### config.mk
export PLATFORM = ihp-sg13g2
export DESIGN_NAME = trigger_router
export DESIGN_NICKNAME = d
export VERILOG_FILES = /design/src/rtl/trigger_pkg.sv /design/src/rtl/trigger_router_dst.sv /design/src/rtl/trigger_router.sv
export SDC_FILE = /design/constraint.sdc
export NUM_CORES = 1
export LEC_CHECK = 0
export CAP_MARGIN = 20
export CELL_PAD_IN_SITES_DETAIL_PLACEMENT = 0
export CELL_PAD_IN_SITES_GLOBAL_PLACEMENT = 1
export CORE_UTILIZATION = 35
export CTS_CLUSTER_SIZE = 4
export DETAILED_ROUTE_END_ITERATION = 6
export DONT_BUFFER_PORTS = 1
export PLACE_DENSITY_LB_ADDON = 0.1
export SLEW_MARGIN = 20
export SYNTH_ARGS = -nofsm -noshare
export SYNTH_HDL_FRONTEND = slang
export SYNTH_SLANG_ARGS = --single-unit
### constraint.sdc
create_clock -name clk -period 2.4 [get_ports clk]
set_input_delay 0.36 -clock clk [delete_from_list [all_inputs] [get_ports clk]]
set_output_delay 0.36 -clock clk [all_outputs]
set_load 0.01 [all_outputs]
### src/rtl/trigger_pkg.sv
// Shared trigger command encoding and the single-command priority resolver
// used by the trigger routing logic.
package trigger_pkg;

   localparam int CMD_W = 5;
   localparam int SYN   = 0;
   localparam int TRG   = 1;
   localparam int RSR   = 2;
   localparam int RST   = 3;
   localparam int CAL   = 4;

   // One-hot of the highest-priority command: RST > RSR > CAL > TRG > SYN.
   function automatic logic [CMD_W-1:0] resolve_cmd(input logic [CMD_W-1:0] raw);
      resolve_cmd = '0;
      if (raw[RST])      resolve_cmd[RST] = 1'b1;
      else if (raw[RSR]) resolve_cmd[RSR] = 1'b1;
      else if (raw[CAL]) resolve_cmd[CAL] = 1'b1;
      else if (raw[TRG]) resolve_cmd[TRG] = 1'b1;
      else if (raw[SYN]) resolve_cmd[SYN] = 1'b1;
   endfunction

   function automatic logic [2:0] cmd_popcount(input logic [CMD_W-1:0] raw);
      cmd_popcount = '0;
      for (int i = 0; i < CMD_W; i++) begin
         cmd_popcount = cmd_popcount + 3'(raw[i]);
      end
   endfunction

endpackage

### src/rtl/trigger_router_dst.sv
// One trigger sink: priority resolve, TRG deadtime, registered command output
// and saturating accepted/dropped counters. State advances only on sync.
module trigger_router_dst
   import trigger_pkg::*;
#(
   parameter int DT_W  = 8,
   parameter int CNT_W = 32
) (
   input  logic             clk,
   input  logic             reset,
   input  logic             sync,
   input  logic [CMD_W-1:0] raw,
   input  logic [DT_W-1:0]  deadtime,
   input  logic             cnt_clear,
   output logic [CMD_W-1:0] dst,
   output logic [CNT_W-1:0] cnt_trg,
   output logic [CNT_W-1:0] cnt_drop
);

   localparam int SUM_W = CNT_W + 1;

   logic [CMD_W-1:0] win;
   logic [CMD_W-1:0] cmd_nxt;
   logic             trg_block;
   logic             trg_inc;
   logic [2:0]       drop_inc;
   logic [DT_W-1:0]  dt;
   logic [DT_W-1:0]  dt_nxt;
   logic [SUM_W-1:0] trg_sum;
   logic [SUM_W-1:0] drop_sum;
   logic [CNT_W-1:0] trg_sat;
   logic [CNT_W-1:0] drop_sat;

   always_comb begin
      win       = resolve_cmd(raw);
      trg_block = win[TRG] && (dt != '0);
      trg_inc   = win[TRG] && !trg_block;
      // A blocked TRG leaves the slot empty; lower-priority SYN is not promoted.
      cmd_nxt   = trg_block ? '0 : win;
      drop_inc  = (raw != '0) ? (cmd_popcount(raw) - 3'd1) : 3'd0;
      drop_inc  = drop_inc + 3'(trg_block);

      dt_nxt = dt;
      if (win[RST] || win[RSR]) dt_nxt = '0;
      else if (trg_inc)         dt_nxt = deadtime;
      else if (dt != '0)        dt_nxt = dt - 1'b1;

      trg_sum  = {1'b0, cnt_trg}  + SUM_W'(trg_inc);
      drop_sum = {1'b0, cnt_drop} + SUM_W'(drop_inc);
      trg_sat  = trg_sum[CNT_W]  ? '1 : trg_sum[CNT_W-1:0];
      drop_sat = drop_sum[CNT_W] ? '1 : drop_sum[CNT_W-1:0];
   end

   always_ff @(posedge clk) begin
      if (!reset) begin
         dst      <= '0;
         dt       <= '0;
         cnt_trg  <= '0;
         cnt_drop <= '0;
      end else begin
         if (sync) begin
            dst <= cmd_nxt;
            dt  <= dt_nxt;
         end
         if (cnt_clear) begin
            cnt_trg  <= '0;
            cnt_drop <= '0;
         end else if (sync) begin
            cnt_trg  <= trg_sat;
            cnt_drop <= drop_sat;
         end
      end
   end

endmodule

### src/rtl/trigger_router.sv
// Routes NSRC trigger sources to NDST sinks through a loadable routing matrix,
// with per-sink resolve/deadtime and a counter readout mux.
module trigger_router
   import trigger_pkg::*;
#(
   parameter int  NSRC  = 5,
   parameter int  NDST  = 3,
   parameter int  DT_W  = 8,
   parameter int  CNT_W = 32,
   localparam int IDX_W = (NDST > 1) ? $clog2(NDST) : 1
) (
   input  logic                   clk,
   input  logic                   reset,
   input  logic                   sync,
   input  logic [NSRC*CMD_W-1:0]  src_data,
   input  logic [NDST*NSRC-1:0]   sel,
   input  logic                   sel_load,
   input  logic [DT_W-1:0]        deadtime,
   input  logic                   cnt_clear,
   input  logic [IDX_W-1:0]       cnt_idx,
   output logic [NDST*CMD_W-1:0]  dst_data,
   output logic [CNT_W-1:0]       cnt_trg,
   output logic [CNT_W-1:0]       cnt_drop
);

   logic [NDST*NSRC-1:0] sel_act;
   logic [CMD_W-1:0]     raw     [NDST];
   logic [CNT_W-1:0]     trg_arr [NDST];
   logic [CNT_W-1:0]     drop_arr[NDST];

   // Loading is not gated by sync; a load coinciding with a slot edge
   // only affects the following slot since raw uses the pre-load matrix.
   always_ff @(posedge clk) begin
      if (!reset)        sel_act <= '0;
      else if (sel_load) sel_act <= sel;
   end

   always_comb begin
      for (int d = 0; d < NDST; d++) begin
         raw[d] = '0;
         for (int s = 0; s < NSRC; s++) begin
            raw[d] = raw[d] | (src_data[s*CMD_W +: CMD_W] & {CMD_W{sel_act[d*NSRC+s]}});
         end
      end
   end

   for (genvar g = 0; g < NDST; g++) begin : g_dst
      trigger_router_dst #(
         .DT_W  (DT_W),
         .CNT_W (CNT_W)
      ) u_dst (
         .clk       (clk),
         .reset     (reset),
         .sync      (sync),
         .raw       (raw[g]),
         .deadtime  (deadtime),
         .cnt_clear (cnt_clear),
         .dst       (dst_data[g*CMD_W +: CMD_W]),
         .cnt_trg   (trg_arr[g]),
         .cnt_drop  (drop_arr[g])
      );
   end

   always_comb begin
      cnt_trg  = '0;
      cnt_drop = '0;
      for (int d = 0; d < NDST; d++) begin
         if (cnt_idx == IDX_W'(d)) begin
            cnt_trg  = trg_arr[d];
            cnt_drop = drop_arr[d];
         end
      end
   end

endmodule

Yosys cells after proc, flatten, opt, wreduce, memory -nomap -nowiden
Cells that the tools add are included.
Storage, ports and cells
  bits in registers: 246
  input port bits: 55
  word-level logic and storage cells: 156
Operators by class
  add/sub/neg operators: 27
  equality and inequality tests: 2
  multiplexer cells: 60
  bitwise gates (word level): 28
  reductions and logical operators: 26
Operator list (number)
  2-to-1 mux 32 bit: 12
  adder 32 x 1 -> 33 bit: 3
  adder 32 x 3 -> 33 bit: 3
  bitwise AND 5 bit: 15
  2-to-1 mux 8 bit: 9
  bitwise OR 5 bit: 12
  adder 3 x 1 -> 3 bit: 12
  2-to-1 mux 1 bit: 24
  nonzero test 8 bit: 3
  subtractor 8 x 1 -> 8 bit (second input constant): 3
  2-to-1 mux 3 bit: 6
  2-to-1 mux 5 bit: 3
  nonzero test 5 bit: 3
  2-to-1 mux 2 bit: 6
  nonzero test 3 bit: 3
  subtractor 3 x 1 -> 3 bit (second input constant): 3
  adder 1 x 1 -> 2 bit: 3
  logical AND 1 bit: 6
  AND reduction 2 bit: 3
  zero test 1 bit: 3
  logical OR 1 bit: 3
  == test 2 x 1 -> 1 bit (second input constant): 1
  == test 2 bit (second input constant): 1
  zero test 2 bit: 1
  2 further kinds: 2

Logic depth before layout (Yosys ltp)
Gate-level depths: netlist (run 1).
  depth after elaboration: 15
  mapped depth: 18

Hierarchy
A second synthesis (run 1) with hierarchy kept.
Unflattened totals
  cells, all modules: 2013
  area total of the unflattened synthesis: 31416.2 sq um
Modules (own cells, without submodules)
  trigger_router_dst: instances 3, cells an instance 563, area an instance 8752.4 sq um, sequential area each 3772.1 sq um
  trigger_router: instances 1, cells an instance 324, area an instance 5159.0 sq um, sequential area each 734.8 sq um

Worst setup path after synthesis (run 1)
Ideal clock, no wire load.
  path type: input-to-reg
  from: in src_data[7]
  to: reg g_dst[2].u_dst.cnt_trg[10]
  library setup time: 0.128 ns
  arrival: 2.151 ns
  data required time: 2.272 ns
  path slack: 0.121 ns
  stages on the path: 17
  path through: a22oi_1 > and4_1 > buf_2 > nand3_1 > buf_4 > nor4_2 > and4_1 > buf_2 > and4_1 > buf_8 > nand4_1 > buf_4 > nor2_2 > nand2_2 > buf_8 > buf_16 > a21oi_2
On the way
  longest elaborated chain between the ends: 12
Ends and longest elaborated chain
  from (decl): RTL line trigger_router.sv:15  | input logic [NSRC*CMD_W-1:0] src_data,
  bitwise AND 5 bit (*): RTL line trigger_router.sv:42  | raw[d] = raw[d] | (src_data[s*CMD_W +: CMD_W] & {CMD_W{sel_act[d*NSRC+s]}});
  bitwise OR 5 bit (*) (4 in series): RTL line trigger_router.sv:42
  2-to-1 mux 2 bit (*): RTL line trigger_pkg.sv:16  | else if (raw[RSR]) resolve_cmd[RSR] = 1'b1;
  2-to-1 mux 3 bit (*): RTL line trigger_pkg.sv:15  | if (raw[RST]) resolve_cmd[RST] = 1'b1;
  logical AND 1 bit: RTL line trigger_router_dst.sv:36  | trg_block = win[TRG] && (dt != '0);
  zero test 1 bit: RTL line trigger_router_dst.sv:37  | trg_inc = win[TRG] && !trg_block;
  logical AND 1 bit (*): RTL line trigger_router_dst.sv:37
  adder 32 x 1 -> 33 bit (*): RTL line trigger_router_dst.sv:48  | trg_sum = {1'b0, cnt_trg} + SUM_W'(trg_inc);
  2-to-1 mux 32 bit (*): RTL line trigger_router_dst.sv:50  | trg_sat = trg_sum[CNT_W] ? '1 : trg_sum[CNT_W-1:0];
  to (signal assigned): RTL line trigger_router_dst.sv:69  | cnt_trg <= trg_sat;
  to (decl): RTL line trigger_router_dst.sv:16  | output logic [CNT_W-1:0] cnt_trg,
Every way passes the cells marked *; elsewhere a longest branch is shown, timed or not.
A chain may end at the register's enable or synchronous reset.

Worst setup path in the final report (run 1)
  from: reg g_dst[2].u_dst.dt[3]
  to: reg g_dst[2].u_dst.cnt_trg[25]
On the way
  longest elaborated chain between the ends: 6
Ends and longest elaborated chain
  from (decl): RTL line trigger_router_dst.sv:27  | logic [DT_W-1:0] dt;
  from (signal assigned): RTL line trigger_router_dst.sv:63  | dt <= dt_nxt;
  nonzero test 8 bit: RTL line trigger_router_dst.sv:36
  logical AND 1 bit: RTL line trigger_router_dst.sv:36
  zero test 1 bit: RTL line trigger_router_dst.sv:37
  logical AND 1 bit: RTL line trigger_router_dst.sv:37
  adder 32 x 1 -> 33 bit: RTL line trigger_router_dst.sv:48
  2-to-1 mux 32 bit: RTL line trigger_router_dst.sv:50
Every way passes these cells.

==> impl_metrics.tcl, run 1 <==
set metrics [dict create \
    status "finished with violations" \
    violations "max-fanout violations" \
    tns_ns 0 \
    drv_fanout 1 \
    cts_max_path_buffers 3 \
    nFillCells 5247 \
    antenna_found_initial 0 \
    fmax_mhz 438 \
    dp_cells 2222 \
    vias 14500 \
    die_h_um 326 \
    multi_input_area_mm2 0.0148 \
    grt_max_degree 127 \
    dpl.hpwl_um 51700 \
    instances_no_fill 2378 \
    max_slew_margin_pct 78.8 \
    yosysWarningCount 1 \
    max-vdd-ir-drop_mv 5.19 \
    via_per_inst 6.08 \
    layout-drive-gt1-share_pct 9.80 \
    synth_cell_types 36 \
    maxSlewViolCount 0 \
    area_growth_pct 19.5 \
    regArea_mm2 0.0121 \
    cp-start-kind "flop" \
    end_kind "flop" \
    h-tree-depth 4 \
    fp.dieArea_mm2 0.106 \
    cts_tree "done" \
    clock_latency_ns 0.35 \
    synth_top_area_share_pct 40.7 \
    worstSetupPathType "reg -> reg" \
    nNetsFinal 2432 \
    die_w_um 326 \
    cp.required_ns 2.59 \
    synthTopCellsByArea "dfrbpq_1 (41%), a21oi_1 (7.4%), buf_1 (5.6%), nand2_1 (5.2%), o21ai_1 (4.6%)" \
    maxCapViolations 0 \
    syn_area_per_cell_um2 14.1 \
    grt_usage_pct 8.40 \
    yosysMostFrequentCell "dfrbpq_1" \
    metal4_wirelength_um 990 \
    clock-sinks 246 \
    core.rowCount 76 \
    wirelength_metal2_um 36100 \
    coreArea_mm2 0.0834 \
    ys_seq_area_share_pct 40.7 \
    clockRootBuffer "buf_16" \
    hp-class "in -> reg" \
    finClkSkew_ns 0.0398 \
    clk_pin_slew_ns 0.02 \
    gp_congestion 0.485 \
    synth_cells 2099 \
    cp.arrival_ns 2.47 \
    post-synth-top-area-cell "dfrbpq_1" \
    p_total_mw 13.4 \
    crit_fanout 3 \
    period_needed_ns 2.28 \
    synth_common_cells "dfrbpq_1 (246), a21oi_1 (242), buf_1 (230)" \
    tap_cells 0 \
    ys.flop_type "dfrbpq_1" \
    setup_viol 0 \
    final_util_pct 42.4 \
    grt_pass1_vias 14700 \
    hold_viol 0 \
    powerDensity_mw_per_mm2 377 \
    cts_buffers 79 \
    wl_metal3_um 31400 \
    grt.overflow.total 0 \
    ant_nets 0 \
    synth.cell_area_mm2 0.0296 \
    synth_seq_cells 246 \
    rsz0062_at_grt "true" \
    drt_first_iter_violations 738 \
    route.detailed.drc 0 \
    routed_wl_um 68500 \
    antennaDiodeCount 0 \
    dr.pass1.iters 5 \
    grt_pass1_wl_um 103000 \
    worstMarginPinSlew_ns 0.531 \
    ios 134 \
    p_leak_nw 3170 \
    finalCritPeriodShare_pct 95.1 \
    start_util_pct 35.5 \
    drt-wirelength-per-cell_um 28.8 \
    portBuffers 0 \
]
## metal layers
metal   part of all wire, %  global-route usage (%)
Metal4                  1.4                  0.0360
Metal5                    0                       0
Metal2                   53                    20.0
Metal3                   46                    14.1
## power by group
group	switching (mW)	total (mW)	internal (mW)
registers	0.0557	5.73	5.68
logic	0.577	0.945	0.367
clock network	1.80	6.69	4.88
total	2.43	13.4	10.9
## timing repair
action / 4_1_cts / 5_1_grt
endpoints found under the setup margin: 26 / 162
gates resized for setup: 0 / 99
setup buffers: 1 / 45
pin swaps: 1 / 56
hold endpoints to repair: 0 / 17
hold buffers: 0 / 29
## layout by cell type, fill, tap and decap left out, types with 32 or more instances in the layout
cell type and count:
xor2_1 41, nor2_1 122, buf_16 88, tiehi 246, and4_1 45, buf_1 169, a21oi_2 34, o21ai_1 150
and3_1 33, a22oi_1 32, nor3_1 107, and2_1 83, nand2_1 206, nor2b_1 63, nand3_1 79, xnor2_1 63
inv_1 59, dfrbpq_1 237, a21oi_1 228, nand4_1 56
## flip-flops by register name, indices dropped and copies added, names as in the netlist
name and cells:
sel_act 15, g_dst.u_dst.dst 15, g_dst.u_dst.cnt_trg 96, g_dst.u_dst.dt 24
g_dst.u_dst.cnt_drop 96
## area by class of cell
| cell class | count | share of cell area, % |
|---|---|---|
| Clock inverter | 1 | 0.0205 |
| Timing Repair Buffer | 259 | 7.82 |
| Inverter | 59 | 0.907 |
| Multi-Input combinational cell | 1486 | 41.8 |
| Sequential cell | 246 | 34.1 |
| Tie cell | 246 | 5.04 |
| Clock buffer | 81 | 10.4 |
## through the flow
stage	worst slack (ns)	hold slack, ns	area, µm²
after detailed placement	-0.142	0.277	30300
after CTS	0.0361	0.0926	34000
after global routing	-0.255	0.000228	35400
final	0.118	0.136	35400
after floorplan	0.121	0.264	31400
after global placement	-0.108	0.274	30300
## path summary, 6_finish.rpt
path	start	endpoint	slack, ns	depth (start not counted)
hold / removal	sel_load	sel_act[4]	0.14	2
setup / recovery	g_dst[2].u_dst.dt[3]	g_dst[2].u_dst.cnt_trg[25]	0.12	16
setup reg to reg	g_dst[2].u_dst.dt[3]	g_dst[2].u_dst.cnt_trg[25]	0.12	16
hold reg to reg	g_dst[0].u_dst.cnt_drop[23]	g_dst[0].u_dst.cnt_drop[23]	0.28	2
## kinds of logic (layout without fill, tap and decap cells)
family                    count (synthesis)  count (layout)  share of synthesized area, %
and+or+nand+nor                         895             895                          27.6
AOI/OAI and AO/OA                       471             471                          15.4
buffers and inverters                   366             400                          10.2
DFF                                     246             246                          40.7
xor gates and xnor gates                104             104                          5.09
muxes                                    16              16                         0.980
other                                     1             246                        0.0245
## worst max-delay path: stages (launching register included)
cell and delay [ns]:
dfrbpq_1 0.17, or4_1 0.24, nor4_2 0.22, nand3_1 0.11, buf_4 0.11, nor4_2 0.11, buf_2 0.12, and4_2 0.21
and4_1 0.17, nand4_1 0.10, buf_4 0.11, buf_1 0.08, buf_8 0.08, buf_8 0.07, nor3_2 0.08, and2_1 0.11
nor3_1 0.03
Power figures use the tool's default switching activity.
==> run 2: changes to the inputs <==
- CORE_UTILIZATION: 35 -> 45
==> run 2 against run 1 <==
Effect of this change: the flow still finishes with violations (max-fanout violations); flip-flop and latch count unchanged; sequential power barely moved; worst setup slack gained 0.044 ns; via count shrank 2.1%; register-to-register slack better by 0.04 ns; critical path depth is 2 lower; fmax up 2.0%; clock skew shrank 0.031 ns; non-clock buffer count fell by 77; clock-buffer cell count unchanged; largest power group unchanged; highest routed layer is now Metal5.
==> impl_metrics.tcl, run 2 (synthesis gave the netlist of run 1 again) <==
set metrics [dict create \
    status "finished with violations" \
    violations "max-fanout violations" \
    die_h_um 292 \
    nFillCells 3770 \
    tns_ns 0 \
    dr.pass1.iters 6 \
    maxCapViolations 0 \
    grt_usage_pct 9.74 \
    hp-class "in -> reg" \
    cts_tree "done" \
    grt_pass1_wl_um 98200 \
    whs_endpoint "g_dst[0].u_dst.dt[0]" \
    multi_input_area_mm2 0.0146 \
    r2r_start "sel_act[11]" \
    end_kind "flop" \
    finalCritPeriodShare_pct 93.3 \
    routed_wl_um 63100 \
    max-vdd-ir-drop_mv 7.62 \
    fp.dieArea_mm2 0.0850 \
    p_leak_nw 2100 \
    grt_pass1_vias 14400 \
    clk_pin_slew_ns 0.02 \
    hold_depth 2 \
    preCtsSetupSlack_ns -0.0206 \
    layout_commonest_cell "tiehi" \
    hold_viol 0 \
    grt_max_degree 127 \
    nNetsFinal 2355 \
    antennaDiodeCount 0 \
    min_from "reset" \
    drt_first_iter_violations 781 \
    wirelength_metal2_um 32700 \
    gp_congestion 0.492 \
    setup_viol 0 \
    max_slew_margin_pct 84.4 \
    h-tree-depth 4 \
    fin_ws_ns 0.162 \
    area_growth_pct 14.6 \
    powerDensity_mw_per_mm2 389 \
    core.rowCount 67 \
    antenna_found_initial 0 \
    via_per_inst 6.15 \
    cp.required_ns 2.65 \
    coreArea_mm2 0.0649 \
    cp.arrival_ns 2.48 \
    wl_metal3_um 28900 \
    finClkSkew_ns 0.00865 \
    clockRootBuffer "buf_8" \
    final_cell_mix "tiehi (246), dfrbpq_1 (242), a21oi_1 (241), nand2_1 (211), buf_1 (152)" \
    vias 14200 \
    layout-drive-gt1-share_pct 6.95 \
    fmax_mhz 447 \
    cp-start-kind "flop" \
    dp_cells 2212 \
    start_util_pct 45.7 \
    cts_buffers 79 \
    die_w_um 292 \
    r2r-end "g_dst[2].u_dst.cnt_drop[19]" \
    reg.largest.list "g_dst.u_dst.cnt_drop x96, g_dst.u_dst.cnt_trg x96, g_dst.u_dst.dt x24" \
    worstSetupPathType "reg -> reg" \
    tap_cells 0 \
    crit_fanout 8 \
    cts_max_path_buffers 3 \
    regArea_mm2 0.0121 \
    r2r_setup_slack_ns 0.16 \
    drv_fanout 1 \
    ant_nets 0 \
    clock_latency_ns 0.40 \
    worstMarginPinSlew_ns 0.390 \
    drt-wirelength-per-cell_um 27.4 \
    dpl.hpwl_um 48200 \
    clock-sinks 246 \
    grt.overflow.total 0 \
    ios 134 \
    period_needed_ns 2.24 \
    instances_no_fill 2301 \
    portBuffers 0 \
    maxSlewViolCount 0 \
    metal4_wirelength_um 1560 \
    r2r_cells 14 \
    route.detailed.drc 0 \
]
==> run 2: cell types whose count changed in the layout (fill, tap and decap cells not counted), moves of 6 or more <==
| cell | delta |
|---|---|
| dlygate4sd3_1 | -29 |
| a21oi_2 | -13 |
| buf_8 | -8 |
| buf_1 | -17 |
| a21oi_1 | +13 |
| buf_2 | -21 |
| buf_4 | +6 |
| buf_16 | -8 |
==> run 2: how the worst max path moves through the flow <==
stage	start	end	cells past startpoint
global route	sel_act[1]	g_dst[0].u_dst.cnt_trg[16]	13
finish	sel_act[11]	g_dst[2].u_dst.cnt_drop[19]	14
global placement	src_data[7]	g_dst[1].u_dst.cnt_trg[27]	14
floorplan	src_data[7]	g_dst[2].u_dst.cnt_trg[10]	17
CTS	g_dst[1].u_dst.dt[2]	g_dst[1].u_dst.cnt_trg[8]	15
detailed placement	src_data[7]	g_dst[1].u_dst.cnt_trg[8]	15
==> run 2: final cells by class <==
type / count / area share (%)
clock buffers: 81 / 10.8
clock inverters: 1 / 0.0214
inverters: 59 / 0.945
multi-input cells: 1486 / 43.0
flip-flops and latches: 246 / 35.5
tie cells: 246 / 5.26
repair buffers: 182 / 4.54
==> run 2: critical path, stage by stage (launching register included) <==
cell and delay [ns]:
dfrbpq_1 0.21, buf_1 0.14, a22oi_1 0.09, nand3_1 0.10, buf_1 0.17, or2_1 0.11, o21ai_1 0.05, a221oi_1 0.24
o21ai_1 0.09, a221oi_1 0.17, buf_4 0.17, buf_1 0.11, and2_2 0.16, nand3_1 0.11, a221oi_1 0.18
==> run 2: report_power, final <==
group / switching, mW / internal (mW) / total, mW
clock network: 1.77 / 4.86 / 6.63
registers: 0.0573 / 5.67 / 5.73
logic: 0.538 / 0.309 / 0.847
total: 2.37 / 10.8 / 13.2
==> run 2: what timing repair did <==
action	4_1_cts	5_1_grt
hold endpoints to repair	0	0
setup buffers	0	7
hold buffers	0	0
setup endpoints to repair	0	113
gates resized for setup	0	16
==> run 2: routing by layer <==
metal | up-vias | GRT usage (%) | part of all wire, %
Metal5 | - | 0 | 0.030
Metal4 | 2 | 0.261 | 2.5
Metal3 | 249 | 16.0 | 46
Metal2 | 6445 | 23.4 | 52
Metal1 | 7457 | - | -
==> run 2: stage by stage <==
step	power [mW]	utilization, %	area [µm²]	hold slack, ns
5_1_grt	13.6	52.3	34000	0.0298
6_report	13.2	52.3	34000	0.0552
3_5_place_dp	6.58	46.5	30200	0.277
4_1_cts	13.2	52.1	33800	0.0340
2_1_floorplan	6.47	-	31400	0.264
3_3_place_gp	6.57	46.5	30200	0.273
==> run 3: changes to the inputs <==
- CAP_MARGIN: 20 -> default
- CELL_PAD_IN_SITES_DETAIL_PLACEMENT: 0 -> 1
==> run 3 against run 2 <==
Effect of this change: global-route usage increased by 0.71 points; register-to-register slack got worse by 0.02 ns; utilization grew 0.10 points; via count increased by 1.9%; wire length up 7.5%; cell count grew 0.35%; non-clock buffer count increased by 8; combinational power up 4.1%; the flow still finishes with violations (max-fanout violations); clock skew decreased by 0.0011 ns; fmax fell by 0.81%; critical path depth up 1; critical endpoint is now g_dst[1].u_dst.cnt_drop[27].
==> impl_metrics.tcl, run 3 (synthesis gave the netlist of run 1 again) <==
set metrics [dict create \
    status "finished with violations" \
    violations "max-fanout violations" \
    final_cell_area_mm2 0.0340 \
    layout_commonest_cell "tiehi" \
    multi_input_area_mm2 0.0146 \
    ios 134 \
    gp_congestion 0.492 \
    metal4_wirelength_um 1980 \
    p_leak_nw 1890 \
    cp-start-kind "flop" \
    clock-sinks 246 \
    clock_latency_ns 0.40 \
    cp.arrival_ns 2.53 \
    setup_viol 0 \
    layout-drive-gt1-share_pct 7.02 \
    end_kind "flop" \
    grt.overflow.total 0 \
    dpl.hpwl_um 51500 \
    tap_cells 0 \
    final_cell_mix "tiehi (246), dfrbpq_1 (244), a21oi_1 (240), nand2_1 (211), buf_1 (159)" \
    dr.pass1.iters 5 \
    grt_usage_pct 10.5 \
    worstSetupPathType "reg -> reg" \
    crit_fanout 8 \
    wl_metal3_um 29700 \
    fp.dieArea_mm2 0.0850 \
    hp-class "in -> reg" \
    hold_viol 0 \
    wirelength_metal2_um 36200 \
    ant_nets 0 \
    via_per_inst 6.25 \
    finClkSkew_ns 0.00752 \
    hold_buffers 0 \
    placed_area_mm2 0.0302 \
    core.rowCount 67 \
    start_util_pct 45.7 \
    powerDensity_mw_per_mm2 389 \
    regArea_mm2 0.0121 \
    clk_pin_slew_ns 0.02 \
    die_w_um 292 \
    route.detailed.drc 0 \
    maxSlewViolCount 0 \
    worstMarginPinSlew_ns 0.388 \
    max_slew_margin_pct 84.5 \
    grt_pass1_vias 15200 \
    cts_tree "done" \
    finalCritPeriodShare_pct 94.0 \
    coreArea_mm2 0.0649 \
    period_needed_ns 2.26 \
    clockRootBuffer "buf_8" \
    instances_no_fill 2309 \
    grt_max_degree 127 \
    nNetsFinal 2363 \
    antenna_found_initial 0 \
    vias 14400 \
    fmax_mhz 443 \
    area_growth_pct 14.8 \
    cp.required_ns 2.67 \
    drt-wirelength-per-cell_um 29.4 \
    maxCapViolations 0 \
    portBuffers 0 \
    nFillCells 4449 \
    cts_max_path_buffers 3 \
    h-tree-depth 4 \
    drv_fanout 1 \
    max-vdd-ir-drop_mv 5.35 \
    antennaDiodeCount 0 \
    grt_pass1_wl_um 105000 \
    routed_wl_um 67800 \
    cts_buffers 79 \
    reg.largest.list "g_dst.u_dst.cnt_drop x96, g_dst.u_dst.cnt_trg x96, g_dst.u_dst.dt x24" \
    die_h_um 292 \
    drt_first_iter_violations 766 \
    dp_cells 2212 \
]
-- run 3: changes by cell type in the layout (fill, tap and decap cells not counted), sizes merged --
cell and delta:
buf +8
-- run 3: report_power, final --
group          internal (mW)  switching [mW]
clock network           4.86            1.78
logic                  0.316           0.565
registers               5.67          0.0596
-- run 3: per-stage QoR --
| step | setup TNS [ns] | total power [mW] | hold WS (ns) | utilization (%) | setup WS, ns |
|---|---|---|---|---|---|
| 3_5_place_dp | -0.199 | 6.60 | 0.289 | 46.5 | -0.0216 |
| 6_report | 0 | 13.3 | 0.0559 | 52.4 | 0.143 |
| 2_1_floorplan | 0 | 6.47 | 0.264 | - | 0.121 |
| 4_1_cts | 0 | 13.3 | 0.0296 | 52.2 | 0.0278 |
| 3_3_place_gp | 0 | 6.57 | 0.273 | 46.5 | 0.00539 |
| 5_1_grt | -0.0860 | 13.6 | 0.0339 | 52.4 | -0.0254 |
-- run 3: layout make-up --
cell class	instances	area share (%)
sequential	246	35.4
inverter	59	0.944
clock buffer	81	10.7
tie	246	5.25
multi-input combinational	1486	42.9
clock inverter	1	0.0213
timing repair buffer	190	4.70
-- run 3: per-layer routing --
| metal | vias up | share of wire [%] | track usage [%] |
|---|---|---|---|
| Metal1 | 7470 | - | - |
| Metal4 | 0 | 2.9 | 0.226 |
| Metal2 | 6661 | 53 | 26.0 |
| Metal3 | 292 | 44 | 16.5 |
| Metal5 | - | 0 | 0 |
-- run 3: path summary, 6_finish.rpt --
check,slack (ns),from,endpoint,depth (start not counted)
max,0.14,sel_act[6],g_dst[1].u_dst.cnt_drop[27],15
min reg2reg,0.29,g_dst[0].u_dst.cnt_drop[23],g_dst[0].u_dst.cnt_drop[23],2
min,0.06,reset,g_dst[0].u_dst.dt[0],2
max reg2reg,0.14,sel_act[6],g_dst[1].u_dst.cnt_drop[27],15
-- run 3: critical path, stage by stage, from the launching register on --
cell and delay (ns):
dfrbpq_2 0.23, a22oi_1 0.11, buf_1 0.09, nand4_1 0.07
buf_2 0.11, nand3_1 0.12, a221oi_1 0.22, o21ai_1 0.16
o21ai_1 0.17, a21oi_2 0.16, buf_1 0.11, nor3_2 0.14
buf_8 0.14, buf_1 0.11, and4_1 0.16, nor3_1 0.03
-- run 3: repair_timing --
action / CTS / global route
endpoints found under the hold margin: 0 / 0
cloned: 0 / 0
setup buffers: 1 / 14
resized for setup: 0 / 18
setup endpoints to repair: 2 / 126
pin swaps: 1 / 28
